[config.mk]
export PLATFORM = ihp-sg13g2
export DESIGN_NAME = laplacian_sum_collector
export DESIGN_NICKNAME = d
export VERILOG_FILES = /design/src/rtl/laplacian_pkg.sv /design/src/rtl/pixel_fifo.sv /design/src/rtl/laplacian_sum_collector.sv
export SDC_FILE = /design/constraint.sdc
export NUM_CORES = 1
export LEC_CHECK = 0
export ABC_AREA = 1
export BUFFER_PORTS_ARGS = -buffer_cell sg13g2_buf_4
export CORE_MARGIN = 20
export CORE_UTILIZATION = 58
export DETAILED_ROUTE_END_ITERATION = 10
export GPL_ROUTABILITY_DRIVEN = 0
export PLACE_DENSITY_LB_ADDON = 0.1
export SLEW_MARGIN = 20
export SYNTH_ARGS = -nofsm -noshare
export SYNTH_HDL_FRONTEND = slang
export SYNTH_SLANG_ARGS = --single-unit
[constraint.sdc]
create_clock -name clk -period 2.07 [get_ports clk]
set_input_delay 0.414 -clock clk [delete_from_list [all_inputs] [get_ports clk]]
set_output_delay 0.414 -clock clk [all_outputs]
set_load 0.01 [all_outputs]
[src/rtl/laplacian_pkg.sv]
// Shared widths, FSM state type and the result clamp for the Laplacian sum collector.
package laplacian_pkg;
    localparam int SUM_W = 9;
    localparam int PIX_W = 8;
    localparam int ACC_W = 12;

    typedef enum logic {IDLE, ACCUM} state_t;

    function automatic logic [PIX_W-1:0] clamp(input logic signed [ACC_W-1:0] a);
        if (a < 0)
            return '0;
        else if (a > 255)
            return '1;
        else
            return a[PIX_W-1:0];
    endfunction
endpackage

[src/rtl/pixel_fifo.sv]
// Synchronous FIFO with async reset; a push on full is accepted when a pop lands in the same cycle.
module pixel_fifo
    import laplacian_pkg::*;
#(
    parameter int DEPTH = 4,
    parameter int AW    = $clog2(DEPTH)
) (
    input  logic             clk,
    input  logic             reset,
    input  logic             push,
    input  logic             pop,
    input  logic [PIX_W-1:0] wdata,
    output logic [PIX_W-1:0] rdata,
    output logic [AW:0]      count,
    output logic             full,
    output logic             empty
);
    logic [PIX_W-1:0] mem [DEPTH];
    logic [AW-1:0]    rd_ptr, wr_ptr;
    logic             do_pop, do_push;

    assign empty   = (count == '0);
    assign full    = (count == (AW+1)'(DEPTH));
    assign do_pop  = pop && !empty;
    assign do_push = push && (!full || do_pop);
    assign rdata   = mem[rd_ptr];

    always_ff @(posedge clk or posedge reset) begin
        if (reset) begin
            for (int i = 0; i < DEPTH; i++) mem[i] <= '0;
            rd_ptr <= '0;
            wr_ptr <= '0;
            count  <= '0;
        end else begin
            if (do_push) begin
                mem[wr_ptr] <= wdata;
                wr_ptr      <= wr_ptr + 1'b1;
            end
            if (do_pop) rd_ptr <= rd_ptr + 1'b1;
            if (do_push && !do_pop)      count <= count + 1'b1;
            else if (do_pop && !do_push) count <= count - 1'b1;
        end
    end
endmodule

[src/rtl/laplacian_sum_collector.sv]
// Groups adder sums into pixels, computes 4*centre - sum(sums), clamps to 8 bits and queues the result.
module laplacian_sum_collector
    import laplacian_pkg::*;
#(
    parameter int SUMS_PER_PIXEL = 2,
    parameter int FIFO_DEPTH     = 4
) (
    input  logic             clk,
    input  logic             reset,
    input  logic [SUM_W-1:0] sum_in,
    input  logic             sum_done,
    input  logic [PIX_W-1:0] center_in,
    output logic [PIX_W-1:0] pixel_out,
    output logic             pixel_valid,
    input  logic             pixel_ready,
    output logic             stall,
    output logic             overflow,
    output logic [15:0]      pixel_count
);
    localparam int AW  = $clog2(FIFO_DEPTH);
    localparam int K_W = 4;

    state_t                  state;
    logic signed [ACC_W-1:0] acc, acc_base, acc_next;
    logic [K_W-1:0]          k, k_next;
    logic                    complete, pop, wr_ok;
    logic [AW:0]             occ;
    logic                    full, empty;

    // Centre is only sampled on the first sum; later sums keep subtracting from the held acc.
    assign acc_base = (state == IDLE) ? {2'b00, center_in, 2'b00} : acc;
    assign acc_next = acc_base - {3'b000, sum_in};
    assign k_next   = (state == IDLE) ? K_W'(1) : k + 1'b1;
    assign complete = sum_done && (k_next == K_W'(SUMS_PER_PIXEL));
    assign pop      = pixel_ready && !empty;
    assign wr_ok    = complete && (!full || pop);

    pixel_fifo #(.DEPTH(FIFO_DEPTH)) u_fifo (
        .clk   (clk),
        .reset (reset),
        .push  (complete),
        .pop   (pop),
        .wdata (clamp(acc_next)),
        .rdata (pixel_out),
        .count (occ),
        .full  (full),
        .empty (empty)
    );

    assign pixel_valid = !empty;

    always_ff @(posedge clk or posedge reset) begin
        if (reset) begin
            state       <= IDLE;
            acc         <= '0;
            k           <= '0;
            stall       <= 1'b0;
            overflow    <= 1'b0;
            pixel_count <= '0;
        end else begin
            if (sum_done) begin
                acc <= acc_next;
                if (complete) begin
                    state <= IDLE;
                    k     <= '0;
                end else begin
                    state <= ACCUM;
                    k     <= k_next;
                end
            end
            if (wr_ok)                pixel_count <= pixel_count + 1'b1;
            if (complete && !wr_ok)   overflow    <= 1'b1;
            // Lags occupancy by one edge; the DEPTH-1 threshold covers an in-flight completion.
            stall <= (occ >= (AW+1)'(FIFO_DEPTH - 1));
        end
    end
endmodule

### After elaboration in Yosys (flattened, before gate mapping)

Cells that the tools add are included.
W data, S select, Z words.

| word-level totals | value |
|---|---|
| logic and storage cells | 62 |
| bits of input ports | 21 |
| bits in registers | 74 |
| output and inout port bits | 27 |

| cells by class | value |
|---|---|
| reduce and logical (&&, ||, !) cells | 18 |
| bitwise operators | 2 |
| muxes and demuxes | 14 |
| equality and inequality tests | 2 |
| add/subtract/negate cells | 7 |
| order comparisons | 6 |

Operators with widths:

| operator | number |
|---|---|
| $mux W8 | 5 |
| $bwmux W32 | 1 |
| $add A16 B1 Y16 const B | 1 |
| $bmux W8 S2 | 1 |
| $demux W8 S2 | 1 |
| $gt A12 B9 Y1 const B | 1 |
| $lt A12 B1 Y1 const B | 1 |
| $mux W12 | 1 |
| $sub A12 B9 Y12 | 1 |
| $logic_and A1 B1 Y1 | 9 |
| $mux W4 | 2 |
| $ge A3 B3 Y1 const B | 2 |
| $mux W3 | 2 |
| $not A2 Y3 | 2 |
| $logic_not A1 Y1 | 5 |
| $add A2 B1 Y2 const B | 2 |
| $add A4 B1 Y4 const B | 1 |
| $eq A4 B2 Y1 const B | 1 |
| $add A3 B1 Y3 const B | 1 |
| $eq A3 B3 Y1 const B | 1 |
| $ge A3 B2 Y1 const B | 1 |
| $logic_not A3 Y1 | 1 |
| $lt A3 B1 Y1 const B | 1 |
| $sub A3 B1 Y3 const B | 1 |
| 3 further kinds | 4 |

### Depth between registers and ports, before layout

Gate-level depths: netlist (run 1).

| depth | value |
|---|---|
| depth after elaboration | 10 |
| depth in mapped cells | 18 |

### Modules after synthesis

From an unflattened synthesis (run 1), not the netlist that was laid out.

| unflattened totals | value |
|---|---|
| cells, all modules | 450 |
| area total of the unflattened synthesis | 7146.6 µm² |

By module, submodules not included:

| module | instances | seq. area each (µm²) | cells an instance | area each (µm²) |
|---|---|---|---|---|
| laplacian_sum_collector | 1 | 1714.6 | 239 | 3734.0 |
| pixel_fifo | 1 | 1910.6 | 211 | 3412.6 |

### Worst setup path after synthesis (run 1)

Ideal clock, no wire load.

| timing path | value |
|---|---|
| kind | input -> register |
| start point | in center_in[0] |
| end point | reg u_fifo.mem[0] (netlist name) |
| required time | 1.952 ns |
| slack | 0.138 ns |
| arrival | 1.814 ns |
| cell stages on the path | 17 |
| setup time | 0.118 ns |
| path through | inv_1 > o21ai_1 > nor2_2 > o21ai_1 > nand2_2 > nand2_2 > nand2_2 > nand3_1 > nand3_1 > nand3_1 > nand3_1 > nand2_2 > nor2_2 > xor2_1 > buf_8 > nand3_1 > nand2_1 |

| on the way | value |
|---|---|
| longest elaborated chain between the ends | 6 |
| elaborated cells between the ends (all ways) | 7 |
| classes of those cells | 1 x add/sub; 2 x order compare; 4 x mux |

Ends and longest elaborated chain:

| item | RTL line | source |
|---|---|---|
| start, declared | laplacian_sum_collector.sv:12 | `input logic [PIX_W-1:0] center_in,` |
| $mux W12 * | laplacian_sum_collector.sv:31 | `assign acc_base = (state == IDLE) ? {2'b00, center_in, 2'b00} : acc;` |
| $sub A12 B9 Y12 * | laplacian_sum_collector.sv:32 | `assign acc_next = acc_base - {3'b000, sum_in};` |
| $gt A12 B9 Y1 | laplacian_pkg.sv:12 | `else if (a > 255)` |
| $mux W8 | laplacian_pkg.sv:12 |  |
| $mux W8 * | laplacian_pkg.sv:10 | `if (a < 0)` |
| $bwmux W32 * | pixel_fifo.sv:36 | `mem[wr_ptr] <= wdata;` |
| end signal, assigned by index | pixel_fifo.sv:36 |  |
| end, declared | pixel_fifo.sv:18 | `logic [PIX_W-1:0] mem [DEPTH];` |

Mark *: on every way between the ends. The rest lies on a longest branch, timed or not.
A chain may end at the register's enable or synchronous reset.

### Final worst setup path (run 1)

| timing path | value |
|---|---|
| start point | reg state |
| end point | reg pixel_count[13] |

| on the way | value |
|---|---|
| longest elaborated chain between the ends | 4 |

Ends and longest elaborated chain:

| item | RTL line | source |
|---|---|---|
| start, declared | laplacian_sum_collector.sv:23 | `state_t state;` |
| start signal, assigned | laplacian_sum_collector.sv:54 | `state <= IDLE;` |
| start signal, assigned | laplacian_sum_collector.sv:64 | `state <= IDLE;` |
| start signal, assigned | laplacian_sum_collector.sv:67 | `state <= ACCUM;` |
| $mux W4 | laplacian_sum_collector.sv:33 | `assign k_next = (state == IDLE) ? K_W'(1) : k + 1'b1;` |
| $eq A4 B2 Y1 | laplacian_sum_collector.sv:34 | `assign complete = sum_done && (k_next == K_W'(SUMS_PER_PIXEL));` |
| $logic_and A1 B1 Y1 | laplacian_sum_collector.sv:34 |  |
| $logic_and A1 B1 Y1 | laplacian_sum_collector.sv:36 | `assign wr_ok = complete && (!full \|\| pop);` |
| end signal, assigned | laplacian_sum_collector.sv:71 | `if (wr_ok) pixel_count <= pixel_count + 1'b1;` |
| end, declared | laplacian_sum_collector.sv:18 | `output logic [15:0] pixel_count` |

No other way between the ends.

==> run metrics, run 1 <==
Post-Syn Nets 480; CTS root buffer buf_4; Total Routing Usage GR 8.041%; crit start category flop; Largest stage delay, worst path 0.24 ns; placement row count 28; die area 0.02285 mm²; routed length on Metal4 410 µm; Post-route DRC 0; Die Y 151.2 µm; critical path endpoint category flop; Cell variety after synth 32; PwrDens 652.8 mW/mm²; worst slew pin tran 0.2783 ns; Iter 0 DRT Violations 124; vias per cell 5.820; Mapped Area 0.007167 mm²; Clk Latency, worst-skew pair 0.33 ns; Initial Util 61.07%; Metal2 Routed Length 7001 µm; wire length on Metal3 5352 µm; Yosys top cell area share 50.58%; Setup CP Type flop to flop; pins over their fanout limit 1; Worst Hold Class input port to flop; crit path time final 1.867 ns; clk sinks 74; commonest non-fill, non-tap cells in the layout nand2_1, dfrbpq_1, buf_4; Hold Crit Depth 2; Max clock buf depth 2; setup slack, reg-to-reg 0.20 ns; global-route Metal3 utilization 12.31%; status complete, but fails checks; PnR Total Power 5.525 mW; Pre-Repair DR Iteration Count 4; area leader, netlist dfrbpq_1; Worst-path clk slew 0.03 ns; ANT cells 0; Max-slew headroom 88.90%; Yosys reg bits 74; Reg2Reg Launch Point state; Max-Cap Viols 0; r2r worst-path depth 16; vias in the first global route 3,374; max-slew violations 0; TritonCTS Buffers 17; Critical Path Stages 16; grt total ovfl 0; Hold Path End acc[7]; simple-gate area share of the yosys netlist 27.60%; share of layout cells above drive strength 1 19.54%; Core Area 0.01174 mm²; Final Skew 0.005394 ns; dpl hpwl 9957 µm; routed len/inst 22.48 µm; htree depth 4; tapcell count 0; r2r endpoint pixel_count[13]; Seq/Total Area, Yosys 50.58%; setup TNS 0 ns; Lkg Pwr 257.9 nW; placed cell count 537; Synth warnings 1; Max rail drop VDD 22,150 µV; initial antenna violation count 0; final hold viol count 0; mux contribution to synthesized area 1.367%; Crit path buffers/inverters 3; boundary pin count 48; Tcrit/Tclk final 90.22%; first-pass GRT wire length 20,480 µm; Non-Filler Instances 568; Metal4 GRT Util 0.06149%; Crit-path slowest cell dfrbpq_2; TritonCTS clock tree done; worst path arrival time 2.07 ns; mean area per synthesized cell 15.61 µm²; die width 151.2 µm; port bufs 47; Hold Startpoint sum_done; Synth Instances 459; Top Usage Layer GRT Metal2; GR Metal2 Demand/Resource 20.76%; setup violators final 0; worst path required time 2.28 ns; Max Clk Rate 535.5 MHz; final WL 12,770 µm; Area Growth Syn to Fin 18.08%; Max FO, Critical Path 7; vias 3,306; Worst path top cell family by delay simple AND/OR/NAND/NOR gates; fillers 550; Nets 585; worst-path cell chain buf_8 > nand2_2 > nor2_2 > nand4_1 > inv_2 > nand2_2 > nor2_2 > nand2_2 > nor2_2 > inv_1 > nor4_2 > nand4_1 > nor2b_2 > and3_2 > a21oi_1 > nor2b_1; Synth area leaders dfrbpq_1, nand2_1, nand3_1; largest family of logic cells by synthesized area simple AND/OR/NAND/NOR gates; most common cell after layout, fill and taps aside nand2_1; most frequently used flop master after synthesis dfrbpq_1; pin count of the biggest net entering global routing 17; Routed Antenna Nets 0; XOR/XNOR Fraction of Synth Area 6.076%; failing checks fanout limit; Compound-Gate Fraction of Synth Area 7.489%
## state kept, by name, summed over array words and instances (netlist names)
register and cells:
u_fifo.mem 32, pixel_count 16, acc 12, k 4
u_fifo.count 3, u_fifo.rd_ptr 2, u_fifo.wr_ptr 2, overflow 1
stall 1, state 1
## power by group
group	switching, mW	internal [mW]
Combinational	1.01	0.777
Sequential	0.187	2.58
Clock	0.378	0.590
Total	1.58	3.95
## metrics by stage
stage                     instance area, µm²  hold slack, ns  util (%)  setup WS (ns)
final                                   8462          0.2651     72.11         0.2025
after global routing                    8462          0.2388     72.11       -0.01596
after detailed placement                7951          0.2725     67.75       -0.03571
after CTS                               8375          0.2540     71.37        0.04161
after global placement                  7951          0.2688     67.75        0.02967
after floorplan                         7167          0.2668         -         0.1383
## cells by family (layout without fill, tap and decap cells)
family / count (synthesis) / after routing
AO/OA/AOI/OAI: 56 / 56
XOR/XNOR: 30 / 30
buffers and inverters: 58 / 167
flip-flops: 74 / 74
multiplexers: 5 / 5
AND/OR/NAND/NOR: 236 / 236
## final cells by class
| cell class | count | area (µm²) | share of cell area (%) |
|---|---|---|---|
| flip-flops and latches | 74 | 3627 | 42.86 |
| multi-input cells | 327 | 3055 | 36.11 |
| repair buffers | 100 | 1107 | 13.08 |
| clock buffers | 17 | 391.9 | 4.631 |
| inverters | 44 | 248.6 | 2.937 |
| clock inverters | 6 | 32.66 | 0.3859 |
## synthesized netlist by cell type, types with 2 or more instances
cell type	n
a21o_1	2
a21oi_1	34
a22oi_1	9
buf_1	6
buf_8	6
dfrbpq_1	74
inv_1	39
inv_2	5
mux2_2	4
nand2_1	112
nand2_2	11
nand2b_1	10
nand3_1	48
nand4_1	4
nor2_1	26
nor2_2	6
nor2b_1	6
nor3_1	4
nor3_2	3
o21ai_1	10
xnor2_1	20
xor2_1	10
## worst max-delay path by stage
stage,startpoint,endpoint
after CTS,state,pixel_count[13]
after floorplan,center_in[0],u_fifo.mem[0]
final,state,pixel_count[13]
after detailed placement,center_in[1],u_fifo.mem[23]
after global placement,center_in[0],u_fifo.mem[18]
after global routing,state,u_fifo.mem[1]
## repair_timing
| action | 4_1_cts | 5_1_grt |
|---|---|---|
| resized for setup | 0 | 5 |
| setup endpoints to repair | 0 | 36 |
| hold buffers | 0 | 0 |
| setup buffers | 0 | 8 |
## per-layer routing
layer / vias up / share of wire (%)
Metal4: 2 / 3.2
Metal2: 1469 / 55
Metal1: 1759 / -
Metal5: - / 0.031
Metal3: 76 / 42
Note: power is estimated with default switching activity, not from simulation.
==> inputs of run 2 (changes only) <==
Settings changed: REMOVE_ABC_BUFFERS set to 1.
==> run metrics, run 2 (synthesized netlist as in run 1, its figures left out) <==
Max-Cap Viols 0 (unchanged); worst-path cell chain buf_8 > mux2_2 > xnor2_1 > nand2_2 > nand2_2 > nand2_2 > nand3_1 > nand3_1 > nand3_1 > nand3_1 > buf_1 > a21oi_1 > nor2b_1 > buf_2 > nand3_1 > buf_2 > nand3_1 > nand2_1; Hold Path End k[1]; first-pass GRT wire length 20,240 µm (-1.2%); Max-slew headroom 88.79% (-0.11 points); final WL 12,450 µm (-2.5%); Max clock buf depth 2 (unchanged); Worst path top cell family by delay simple AND/OR/NAND/NOR gates; grt total ovfl 0 (unchanged); Reg2Reg Launch Point state; PwrDens 656.5 mW/mm² (+0.57%); setup slack, reg-to-reg 0.15 ns (-0.05 ns); Final Skew 0.005481 ns (+0.00008752 ns); Worst-path clk slew 0.03 ns (about the same); Largest register FFs 32 (unchanged); Nets 592 (+1.2%); Die Y 151.2 µm (unchanged); fin util 73.19% (+1.1 points); wire length on Metal3 5287 µm (-1.2%); critical path endpoint category flop; setup violators final 0 (unchanged); port bufs 47 (unchanged); Core Area 0.01174 mm² (unchanged); Hold Crit Depth 2 (unchanged); routed len/inst 21.65 µm (-3.7%); die area 0.02285 mm² (unchanged); DP Worst Slack 0.002430 ns (+0.03814 ns); placement row count 28 (unchanged); dpl hpwl 9690 µm (-2.7%); boundary pin count 48 (unchanged); pin count of the biggest net entering global routing 17 (unchanged); TritonCTS clock tree done; Final WS setup 0.1501 ns (-0.05236 ns); r2r worst-path depth 18 (+2); Area Growth Syn to Fin 19.85%; vias 3,256 (-1.5%); max-slew violations 0 (unchanged); Hold Startpoint sum_done; Pre-Repair DR Iteration Count 4 (unchanged); final hold viol count 0 (unchanged); Metal2 Routed Length 6937 µm (-0.91%); initial antenna violation count 0 (unchanged); worst slew pin tran 0.2811 ns (+0.002802 ns); Crit-path slowest cell dfrbpq_2; Worst Hold Class input port to flop; placed cell areas 0.008085 mm² (+1.7%); most common cell after layout, fill and taps aside nand2_1; routed length on Metal4 221 µm (-46%); vias per cell 5.663 (-2.7%); Routed Antenna Nets 0 (unchanged); Critical Path Source state; Post-route DRC 0 (unchanged); r2r endpoint u_fifo.mem[22]; Lkg Pwr 254.3 nW (-1.4%); Max Clk Rate 520.9 MHz (-2.7%); Clk Latency, worst-skew pair 0.33 ns (about the same); commonest non-fill, non-tap cells in the layout nand2_1, dfrbpq_1, buf_4; vias in the first global route 3,367 (-0.21%); Max rail drop VDD 9495 µV (-57%); TritonCTS Buffers 17 (unchanged); Largest stage delay, worst path 0.19 ns (-0.05 ns); status complete, but fails checks; Iter 0 DRT Violations 148 (+19%); crit start category flop; share of layout cells above drive strength 1 19.48% (-0.064 points); Top reg by flops u_fifo.mem; Largest regs u_fifo.mem: 32 flops, pixel_count: 16 flops, acc: 12 flops; Setup CP Type flop to flop; worst path arrival time 2.13 ns (+0.06 ns); final instance area 0.008589 mm² (+1.5%); failing checks fanout limit; die width 151.2 µm (unchanged); CTS root buffer buf_4; ANT cells 0 (unchanged); tapcell count 0 (unchanged); worst path required time 2.28 ns (about the same); htree depth 4 (unchanged); cell repeated most along the worst path nand3_1; Total Routing Usage GR 7.902% (-0.14 points); pins over their fanout limit 1 (unchanged); Tcrit/Tclk final 92.75% (+2.5 points); clk sinks 74 (unchanged); Max FO, Critical Path 8 (+1); crit path time final 1.920 ns (+0.05236 ns); Initial Util 61.07% (unchanged); Crit path buffers/inverters 4 (+1)
## run 2: cell types whose count changed in the layout (fill, tap and decap cells not counted), sizes merged
| cell | before | now |
|---|---|---|
| buf | 117 | 124 |
## run 2: layout make-up
cell class,count,area (µm²)
flip-flops and latches,74,3627
fillers,538,3146
multi-input cells,327,3052
repair buffers,107,1237
clock buffers,17,391.9
inverters,44,248.6
clock inverters,6,32.66
## run 2: through the flow
step                hold WS [ns]  power [mW]  setup TNS, ns  cells
floorplan                 0.2668       3.831         -7.785    445
global route              0.2392       5.944        -0.2278    575
global placement          0.2729       4.614              0    545
CTS                       0.2453       5.624              0    568
finish                    0.2591       5.639              0    575
detailed placement        0.2798       4.655              0    545
## run 2: worst max path at each step
| stage | end | cells past startpoint |
|---|---|---|
| after floorplan | u_fifo.mem[0] | 14 |
| after global placement | u_fifo.mem[13] | 19 |
| after detailed placement | u_fifo.mem[13] | 19 |
| after CTS | pixel_count[13] | 16 |
| after global routing | u_fifo.mem[22] | 18 |
| final | u_fifo.mem[22] | 18 |
## run 2: where the power goes
part | switching (mW) | internal (mW)
Sequential | 0.190 | 2.58
Combinational | 1.02 | 0.890
Clock | 0.371 | 0.590
Total | 1.58 | 4.06
## run 2: metal layers
layer / global-route usage (%) / vias to the layer above / share of wire [%]
Metal1: - / 1773 / -
Metal2: 20.11 / 1435 / 56
Metal3: 12.38 / 48 / 42
Metal4: 0 / 0 / 1.8
Metal5: 0 / - / 0
## run 2: repair_timing
item / CTS / global route
resized for setup: 0 / 3
hold buffers: 0 / 0
setup endpoints to repair: 0 / 36
setup buffers: 0 / 7
==> inputs of run 3 (changes only) <==
Settings changed: CORE_UTILIZATION 58 to 60, CTS_BUF_LIST set to sg13g2_buf_8.
==> run metrics, run 3 (synthesized netlist as in run 1, its figures left out) <==
Top reg by flops u_fifo.mem; Lkg Pwr 241.1 nW (-5.2%); sequential power share 48.2% (-1.0 points); Tcrit/Tclk final 93.20% (+0.45 points); Hold Crit Depth 1 (-1); crit path time final 1.929 ns (+0.009386 ns); Core Area 0.01153 mm² (-1.7%); htree depth 4 (unchanged); initial antenna violation count 0 (unchanged); max-slew violations 0 (unchanged); CTS root buffer buf_8; clock share of power 17.0% (about the same); Worst-path clk slew 0.03 ns (about the same); PwrDens 666.4 mW/mm² (+1.5%); fillers 502 (-6.7%); Max FO, Critical Path 8 (unchanged); pin count of the biggest net entering global routing 17 (unchanged); Area Growth Syn to Fin 21.06%; Max Clk Rate 518.3 MHz (-0.49%); Largest register FFs 32 (unchanged); TritonCTS clock tree done; dpl hpwl 9769 µm (+0.81%); first-pass GRT wire length 21,240 µm (+4.9%); port bufs 47 (unchanged); Pre-Repair DR Iteration Count 4 (unchanged); Metal2 Routed Length 7167 µm (+3.3%); ANT cells 0 (unchanged); tapcell count 0 (unchanged); final hold viol count 0 (unchanged); vias per cell 5.829 (+2.9%); vias in the first global route 3,501 (+4.0%); routed len/inst 22.23 µm (+2.7%); share of layout cells above drive strength 1 19.90% (+0.42 points); Hold Path End pixel_count[15]; Iter 0 DRT Violations 199 (+34%); TritonCTS Buffers 17 (unchanged); Die Y 149.3 µm (-1.2%); r2r endpoint u_fifo.mem[16]; Setup CP Type flop to flop; status complete, but fails checks; Largest regs u_fifo.mem: 32 flops, pixel_count: 16 flops, acc: 12 flops; Total Routing Usage GR 8.349% (+0.45 points); routed length on Metal4 416 µm (+88%); Max rail drop VDD 6500 µV (-32%); most common cell after layout, fill and taps aside nand2_1; Max clock buf depth 2 (unchanged); PnR Total Power 5.782 mW (+2.5%); boundary pin count 48 (unchanged); die area 0.02229 mm² (-2.5%); Max-slew headroom 89.06% (+0.27 points); failing checks fanout limit; final WL 12,850 µm (+3.2%); switching pwr 1.621 mW (+2.8%); critical path endpoint category flop; die width 149.3 µm (-1.2%); wire length on Metal3 5263 µm (-0.45%); Internal Pwr Total 4.161 mW (+2.4%); Nets 595 (+0.51%); r2r worst-path depth 17 (-1); pins over their fanout limit 1 (unchanged); commonest non-fill, non-tap cells in the layout nand2_1, dfrbpq_1, buf_4; Reg2Reg Launch Point state; worst path arrival time 2.03 ns (-0.10 ns); clk sinks 74 (unchanged); Worst Hold Class flop to flop; worst path required time 2.17 ns (-0.11 ns); vias 3,369 (+3.5%); Max-Cap Viols 0 (unchanged); setup slack, reg-to-reg 0.14 ns (about the same); Post-route DRC 0 (unchanged); Hold Startpoint pixel_count[15]; worst slew pin tran 0.2744 ns (-0.006713 ns); WHS 0.2756 ns (+0.01646 ns); crit start category flop; sw frac 28.04% (+0.085 points); CTS Hold Bufs 0 (unchanged); Clk Latency, worst-skew pair 0.22 ns (-0.11 ns); Routed Antenna Nets 0 (unchanged); Initial Util 62.15% (+1.1 points); grt total ovfl 0 (unchanged); placement row count 28 (unchanged); combinational share of power 34.9% (+1.1 points); setup violators final 0 (unchanged); Final Skew 0.004897 ns (-0.0005841 ns)
==> run 3: layer usage <==
metal / share of wire [%] / up-vias / GRT usage, %
Metal1: - / 1781 / -
Metal2: 56 / 1508 / 22.44
Metal3: 41 / 80 / 12.05
Metal4: 3.2 / 0 / 0.2317
Metal5: 0 / - / 0
==> run 3: how the worst max path moves through the flow <==
stage,start,endpoint,slack (ns),cells after the start
floorplan,state,u_fifo.mem[0],-0.24,14
global placement,center_in[0],u_fifo.mem[18],0.03,18
detailed placement,center_in[0],u_fifo.mem[13],-0.27,21
CTS,state,u_fifo.mem[13],0.02,18
global route,state,u_fifo.mem[6],-0.04,16
finish,state,u_fifo.mem[16],0.14,17
==> run 3: critical path, stage by stage (launching register included) <==
cell      delay, ns
dfrbpq_2       0.26
mux2_2         0.21
xnor2_1        0.13
nand2_2        0.06
nand2_2        0.05
nand2_2        0.04
nand3_1        0.09
nand3_1        0.07
nand3_1        0.11
nand3_1        0.09
nand2_2        0.08
nor2_2         0.07
xor2_1         0.14
buf_8          0.12
buf_8          0.08
buf_8          0.08
nand3_1        0.09
nand2_1        0.05
==> run 3: power by group through the flow <==
stage	combinational, mW	sequential (mW)	clock, mW
CTS	1.93	2.78	0.990
global placement	1.82	2.79	0
global route	2.24	2.82	1.04
floorplan	1.05	2.78	0
detailed placement	1.88	2.80	0
finish	2.02	2.78	0.981
==> run 3: through the flow <==
step	std cells	setup TNS (ns)	util, %	instance area [µm²]	setup slack (ns)
after floorplan	445	-7.785	-	6922	-0.2371
after global placement	545	0	70.23	8099	0.02526
after detailed placement	547	-2.881	70.36	8114	-0.2729
after CTS	570	0	74.28	8566	0.02276
after global routing	578	-0.4423	75.24	8676	-0.04102
final	578	0	75.24	8676	0.1408
==> run 3: cell type report <==
cell class / instances / area (µm²) / area share, %
multi-input cells: 327 / 3055 / 35.22
repair buffers: 110 / 1312 / 15.12
clock inverters: 6 / 32.66 / 0.3764
flip-flops and latches: 74 / 3627 / 41.80
inverters: 44 / 248.6 / 2.865
clock buffers: 17 / 401.0 / 4.621
==> run 3: repair_timing <==
action | in CTS | in global routing
gates resized for setup | 4 | 6
pin swaps | 0 | 6
setup buffers | 0 | 9
setup endpoints to repair | 9 | 36
